$ cat config.mk
export PLATFORM = ihp-sg13g2
export DESIGN_NAME = adc_multich_recorder
export DESIGN_NICKNAME = d
export VERILOG_FILES = /design/src/rtl/adc_multich_recorder.sv
export SDC_FILE = /design/constraint.sdc
export NUM_CORES = 1
export LEC_CHECK = 0
export ABC_CLOCK_PERIOD_IN_PS = 1600
export BUFFER_PORTS_ARGS = -buffer_cell sg13g2_buf_2
export CORE_MARGIN = 35
export CORE_UTILIZATION = 45
export DETAILED_ROUTE_END_ITERATION = 10
export MAX_ROUTING_LAYER = Metal4
export PLACE_DENSITY = 0.69
export SYNTH_ARGS = -nofsm -noshare
export SYNTH_HDL_FRONTEND = slang
export SYNTH_SLANG_ARGS = --single-unit
$ cat constraint.sdc
create_clock -name clk -period 1.6 [get_ports clk]
set_input_delay 0.24 -clock clk [delete_from_list [all_inputs] [get_ports clk]]
set_output_delay 0.24 -clock clk [all_outputs]
set_load 0.02 [all_outputs]
$ cat src/rtl/adc_multich_recorder.sv
// Round-robin multi-channel ADC capture sequencer producing BRAM write strobes, addresses and channel tags.
// Optional decimation is compiled in with `define ADC_RECORDER_DECIM_EN (adds cfg_decim).
module adc_multich_recorder #(
    parameter int unsigned ADDR_BITS = 16,
    parameter int unsigned NUM_CH    = 4,
    parameter int unsigned CH_BITS   = (NUM_CH > 1) ? $clog2(NUM_CH) : 1
) (
    input  logic                 clk,
    input  logic                 rst_n,
    input  logic                 cfg_start,
    input  logic                 btn_start,
    input  logic                 cfg_abort,
    input  logic                 cfg_mode,
    input  logic [NUM_CH-1:0]    cfg_ch_mask,
    input  logic [ADDR_BITS-1:0] cfg_depth,
`ifdef ADC_RECORDER_DECIM_EN
    input  logic [7:0]           cfg_decim,
`endif
    input  logic                 adc_eoc_out,
    output logic                 adc_trigger,
    output logic [CH_BITS-1:0]   adc_channel,
    output logic [ADDR_BITS-1:0] adc_addr,
    output logic                 adc_write_enable,
    output logic                 busy,
    output logic                 done,
    output logic                 wrapped
);
    typedef enum logic [1:0] {IDLE, CONVERT, DONE} state_t;

    state_t              state, state_next;
    logic                btn_d, eoc_d;
    logic                start_evt, eoc_rise;
    logic [NUM_CH-1:0]   mask_q;
    logic                mode_q;
    logic                load, conv_tick, sample_hit;
    logic [CH_BITS-1:0]  first_ch, next_ch;

    function automatic logic [CH_BITS-1:0] lowest_set(input logic [NUM_CH-1:0] m);
        logic [CH_BITS-1:0] ch;
        ch = '0;
        for (int unsigned i = NUM_CH; i > 0; i--) begin
            if (m[CH_BITS'(i - 1)]) ch = CH_BITS'(i - 1);
        end
        return ch;
    endfunction

    // Scanning downward leaves the smallest enabled index above cur; falls back to the lowest set bit.
    function automatic logic [CH_BITS-1:0] following_set(input logic [NUM_CH-1:0] m,
                                                         input logic [CH_BITS-1:0] cur);
        logic [CH_BITS-1:0] ch;
        ch = lowest_set(m);
        for (int unsigned i = NUM_CH; i > 0; i--) begin
            if (m[CH_BITS'(i - 1)] && (CH_BITS'(i - 1) > cur)) ch = CH_BITS'(i - 1);
        end
        return ch;
    endfunction

    assign start_evt = cfg_start | (btn_start & ~btn_d);
    assign eoc_rise  = adc_eoc_out & ~eoc_d;
    assign first_ch  = lowest_set(cfg_ch_mask);
    assign next_ch   = following_set(mask_q, adc_channel);
    assign busy      = (state == CONVERT);

`ifdef ADC_RECORDER_DECIM_EN
    logic [7:0] decim_q, decim_cnt;

    assign sample_hit = (decim_cnt == decim_q);

    always_ff @(posedge clk or negedge rst_n) begin
        if (!rst_n) begin
            decim_q   <= '0;
            decim_cnt <= '0;
        end else if (load) begin
            decim_q   <= cfg_decim;
            decim_cnt <= '0;
        end else if (conv_tick) begin
            decim_cnt <= sample_hit ? '0 : decim_cnt + 8'd1;
        end
    end
`else
    assign sample_hit = 1'b1;
`endif

    always_ff @(posedge clk or negedge rst_n) begin
        if (!rst_n) state <= IDLE;
        else        state <= state_next;
    end

    // Abort takes priority over a same-cycle eoc_rise, so the write strobe is never raised with it.
    always_comb begin
        state_next       = state;
        load             = 1'b0;
        conv_tick        = 1'b0;
        adc_write_enable = 1'b0;
        case (state)
            IDLE, DONE: begin
                if (start_evt && (cfg_ch_mask != '0)) begin
                    state_next = CONVERT;
                    load       = 1'b1;
                end
            end
            CONVERT: begin
                if (cfg_abort) begin
                    state_next = IDLE;
                end else if (eoc_rise) begin
                    conv_tick        = 1'b1;
                    adc_write_enable = sample_hit;
                    if (sample_hit && (adc_addr == cfg_depth) && !mode_q) state_next = DONE;
                end
            end
            default: state_next = IDLE;
        endcase
    end

    always_ff @(posedge clk or negedge rst_n) begin
        if (!rst_n) begin
            btn_d       <= 1'b0;
            eoc_d       <= 1'b0;
            mask_q      <= '0;
            mode_q      <= 1'b0;
            adc_trigger <= 1'b0;
            adc_channel <= '0;
            adc_addr    <= '0;
            done        <= 1'b0;
            wrapped     <= 1'b0;
        end else begin
            btn_d       <= btn_start;
            eoc_d       <= adc_eoc_out;
            adc_trigger <= 1'b0;
            if (load) begin
                mask_q      <= cfg_ch_mask;
                mode_q      <= cfg_mode;
                adc_addr    <= '0;
                adc_channel <= first_ch;
                done        <= 1'b0;
                wrapped     <= 1'b0;
                adc_trigger <= 1'b1;
            end else if (conv_tick) begin
                if (!sample_hit) begin
                    adc_trigger <= 1'b1;
                end else begin
                    adc_channel <= next_ch;
                    if (adc_addr != cfg_depth) begin
                        adc_addr    <= adc_addr + ADDR_BITS'(1);
                        adc_trigger <= 1'b1;
                    end else if (mode_q) begin
                        adc_addr    <= '0;
                        wrapped     <= 1'b1;
                        adc_trigger <= 1'b1;
                    end else begin
                        done <= 1'b1;
                    end
                end
            end
        end
    end
endmodule
Word level (Yosys, flattened, before mapping). Index checks and enable logic that the tools add are counted. Widths: inputs -> output; s select.

Register bits: 30. Bits in latches: 0. Memory bits (writable): 0. ROM bits: 0. Bits of input ports: 27. Output and inout bits: 23. Word-level logic and storage cells: 83. Memories: 0.

Add/subtract/negate cells: 1. $mul: 0. Divide/modulo/power cells: 0. $lt $le $gt $ge: 3. Eq/ne operators: 9. Shift-type cells: 0. Multiplexer cells: 39. Bitwise operators: 5. Reductions and logical operators: 16.

Operators by type and width (number): $mux 16 (4); $mux 2 (17); $mux 1 (17); $add 16x1->16 const B (1); $eq 16x16->1 (1); $ne 16x16->1 (1); $reduce_and 3->1 (3); $ne 3x2->1 const B (2); $logic_and 1x1->1 (5); $gt 2x2->1 const A (2); $ne 2x2->1 const B (2); $pmux 2 s2 (1); $reduce_bool 2->1 (2); $reduce_bool 4->1 (1); $reduce_bool 3->1 (1); $and 1x1->1 (2); $eq 2x1->1 const B (1); $eq 2x2->1 const B (1); $gt 1x2->1 const A (1); $logic_not 2->1 (1); $ne 2x1->1 const B (1); $not 1->1 (2); $reduce_and 2->1 (1); $reduce_or 2->1 (1); 2 further kinds (2).

Depth between registers and ports, before layout.
Depth after elaboration: 9. Depth in mapped cells: 8. Gate-level depth less buffers: 6.

Least setup slack after synthesis. OpenSTA, ideal clock, no wires.

Path type: register to register. From: reg adc_addr[0]. To: reg adc_addr[8]. Library setup time: 0.128 ns. Arrival: 1.146 ns. Data required time: 1.472 ns. Path slack: 0.326 ns. Stages on the path, launching flop included: 9. Buffers on the path: 3. Period minus slack after synthesis: 1.274 ns. Cell sequence: dfrbpq_1 > buf_8 > xor2_1 > nor4_1 > and4_1 > buf_8 > a21oi_2 > buf_8 > o21ai_1.

Longest elaborated chain between the ends: 4. Elaborated cells between the ends (all ways): 7. Those cells by class: 1 x add/sub; 1 x eq/ne; 3 x mux; 2 x reduce/logical.

RTL lines: from (decl) (line 22) `output logic [ADDR_BITS-1:0] adc_addr,`; from (signal assigned) (line 144) `adc_addr <= adc_addr + ADDR_BITS'(1);`; $add 16x1->16 / $ne 16x16->1 (equally long branches) (line 144, 143); $mux 16 (line 143) `if (adc_addr != cfg_depth) begin`; $mux 16 (line 138) `end else if (conv_tick) begin`; $mux 16 (line 130) `if (load) begin`.

Parallel ways exist; a longest one is shown, timed or not. The select of a mux whose other input is x is not followed. A chain may end at the register's enable or synchronous reset.

Worst setup path in the final report.
From: reg adc_addr[3]. To: reg adc_addr[11].

Same word-level chain as after synthesis.

==> results.sh <==
export IMPL_status="finished, final reports clean"
export IMPL_place_gp_congestion=0.660
export IMPL_viasPerCell=6.17
export IMPL_fin_setup_tns_ns=0
export IMPL_critPathRequiredTime_ns=1.69
export IMPL_grt_pass1_wl_um=13400
export IMPL_num_nets_final=342
export IMPL_die_area_um2=25200
export IMPL_syn_nets=269
export IMPL_ys_dominant_reg_cell="dfrbpq_1"
export IMPL_die_h_um=159
export IMPL_grt_start_max_net_pins=9
export IMPL_ant_nets=0
export IMPL_fmax_ghz=0.700
export IMPL_drv_slew=0
export IMPL_cts_hold_buf=0
export IMPL_slew_headroom=0.895
export IMPL_worstPathArrival_ns=1.52
export IMPL_grt_pass1_vias=1999
export IMPL_globalRoute_totalOverflow=0
export IMPL_vias=1943
export IMPL_critical_path_class="flip-flop to flip-flop"
export IMPL_cts_setup_buffers=0
export IMPL_drtIter0Drc=116
export IMPL_finalCritPeriodShare=0.893
export IMPL_end_kind="flip-flop"
export IMPL_start_util=0.481
export IMPL_critPathLaunchType="flip-flop"
export IMPL_pre_cts_ws_ns=0.144
export IMPL_p_leak_uw=0.219
export IMPL_wirelength_um=8750
export IMPL_antennaDiodeCount=0
export IMPL_antenna_found_initial=0
export IMPL_hold_class="primary input to flip-flop"
export IMPL_synth_distinct_cells=30
export IMPL_yosys_top_cells_area="dfrbpq_1, o21ai_1, xor2_1"
export IMPL_hold_viol_final=0
export IMPL_drive_above_1_share=0.206
export IMPL_irDropWorstVdd_mv=6.27
export IMPL_dr_pass1_iters=4
export IMPL_yosys_area_top_type_share=0.416
export IMPL_clock_sinks=30
export IMPL_clock_skew_ns=0.00637
export IMPL_syn_area_um2=3530
export IMPL_rows=22
export IMPL_powerDensity_nw_per_um2=710
export IMPL_cp_max_fo=8
export IMPL_cts_repair_resized=0
export IMPL_syn_avg_cell_area_um2=14.6
export IMPL_top_level_ports=50
export IMPL_cts_made_buffers=9
export IMPL_synth_top_area_cell="dfrbpq_1"
export IMPL_taps=0
export IMPL_cts_clk_slew_worst_paths_ns=0.04
export IMPL_worst_slew_pin_slew_ns=0.264
export IMPL_rsz0062_at_grt="no"
export IMPL_die_w_um=159
export IMPL_htreeDepth=3
export IMPL_yosysSeqAreaShare=0.416
export IMPL_dp_hpwl_um=7050
export IMPL_drv_fanout=0
export IMPL_synth_yosys_warnings=1
export IMPL_syn_to_final_growth_pct=17.5
export IMPL_setup_violations_final=0
export IMPL_cts_tree="built"
export IMPL_cap_violations=0
export IMPL_clk_latency_ns=0.22
export IMPL_ys_seq_elements=30
export IMPL_wire_per_inst_um=27.8
export IMPL_clockBufferDepth=2
export IMPL_cts_root_buffer="buf_4"
export IMPL_syn_inst=242
export IMPL_core_area_um2=7340
export IMPL_fin_ws_ns=0.171
export IMPL_synth_most_common_cell="o21ai_1"
export IMPL_drcViolationCount=0
export IMPL_portBuffers=49
export IMPL_post_route_min_period_ns=1.43
export IMPL_track_usage=0.0643
export IMPL_synth_common_cells="o21ai_1, dfrbpq_1, nand2_1"
==> sequential cells by signal, summed over array words and instances (netlist names), 2 cells and up <==
register,flops
adc_channel,2
state,2
adc_addr,16
mask_q,4
==> cells in the final DEF, fill, tap and decap left out, types with 6 or more instances in the layout <==
cell type / netlist / final
dfrbpq_1: 30 / 30
a21oi_1: 11 / 11
buf_2: 2 / 52
nor2_1: 10 / 10
buf_4: 0 / 9
nor3_1: 16 / 16
nand2b_1: 6 / 6
nor4_1: 11 / 11
xor2_1: 16 / 16
o21ai_1: 40 / 40
nand2_1: 27 / 27
inv_1: 16 / 18
nand4_1: 6 / 6
buf_1: 10 / 26
==> final timing paths <==
| path | startpoint | to | slack (ns) | cells past startpoint |
|---|---|---|---|---|
| worst max-delay path | adc_addr[3] | adc_addr[11] | 0.17 | 6 |
| worst min-delay path | btn_start | btn_d | 0.11 | 1 |
| worst max register to register | adc_addr[3] | adc_addr[11] | 0.17 | 6 |
| worst min register to register | done | done | 0.29 | 2 |
| max in group asynchronous | rst_n | adc_addr[2] | 1.00 | 2 |
| min in group asynchronous | rst_n | adc_addr[12] | 0.27 | 1 |
==> power by group <==
part / switching (uW) / internal [uW] / total (uW)
clock: 182 / 209 / 391
combinational: 614 / 441 / 1050
sequential: 199 / 1300 / 1500
total: 994 / 1950 / 2950
==> logic make-up (layout without fill, tap and decap cells) <==
kind of cell / after synthesis / count (layout) / synth area share
simple gates: 99 / 99 / 0.255
mux: 3 / 3 / 0.0159
flops: 30 / 30 / 0.416
xor+xnor: 16 / 16 / 0.0657
buf+inv: 32 / 105 / 0.0770
compound gates: 62 / 62 / 0.171
==> final cells by class <==
class                      instances  area [um^2]
clock buffer                       9          131
clock inverter                     2         10.9
fill                             418         3190
inverter                          16         87.1
multi-input combinational        180         1790
sequential                        30         1470
timing repair buffer              78          660
==> worst max-delay path, stage by stage, from the launching register on <==
cell and delay [ns]:
dfrbpq_1 0.26, xor2_1 0.13, nor4_1 0.24, and4_1 0.27, a21oi_2 0.14, buf_2 0.16
o21ai_1 0.11
==> metrics by stage <==
step / std cells / hold WS [ns] / power (uW) / utilization / cell area [um^2]
after floorplan: 242 / 0.272 / 2170 / - / 3530
after global placement: 304 / 0.287 / 2560 / 0.546 / 4010
after detailed placement: 304 / 0.283 / 2570 / 0.546 / 4010
after CTS: 315 / 0.101 / 2970 / 0.565 / 4150
after global routing: 315 / 0.0920 / 3140 / 0.565 / 4150
final: 315 / 0.112 / 2950 / 0.565 / 4150
==> per-layer routing <==
| metal | wire, um | up-vias | GRT usage |
|---|---|---|---|
| Metal1 | - | 1016 | - |
| Metal2 | 4190 | 883 | 0.105 |
| Metal3 | 4370 | 44 | 0.0830 |
| Metal4 | 185 | 0 | 0 |
| Metal5 | 0 | - | - |
Note: power is estimated with default switching activity, not from simulation.
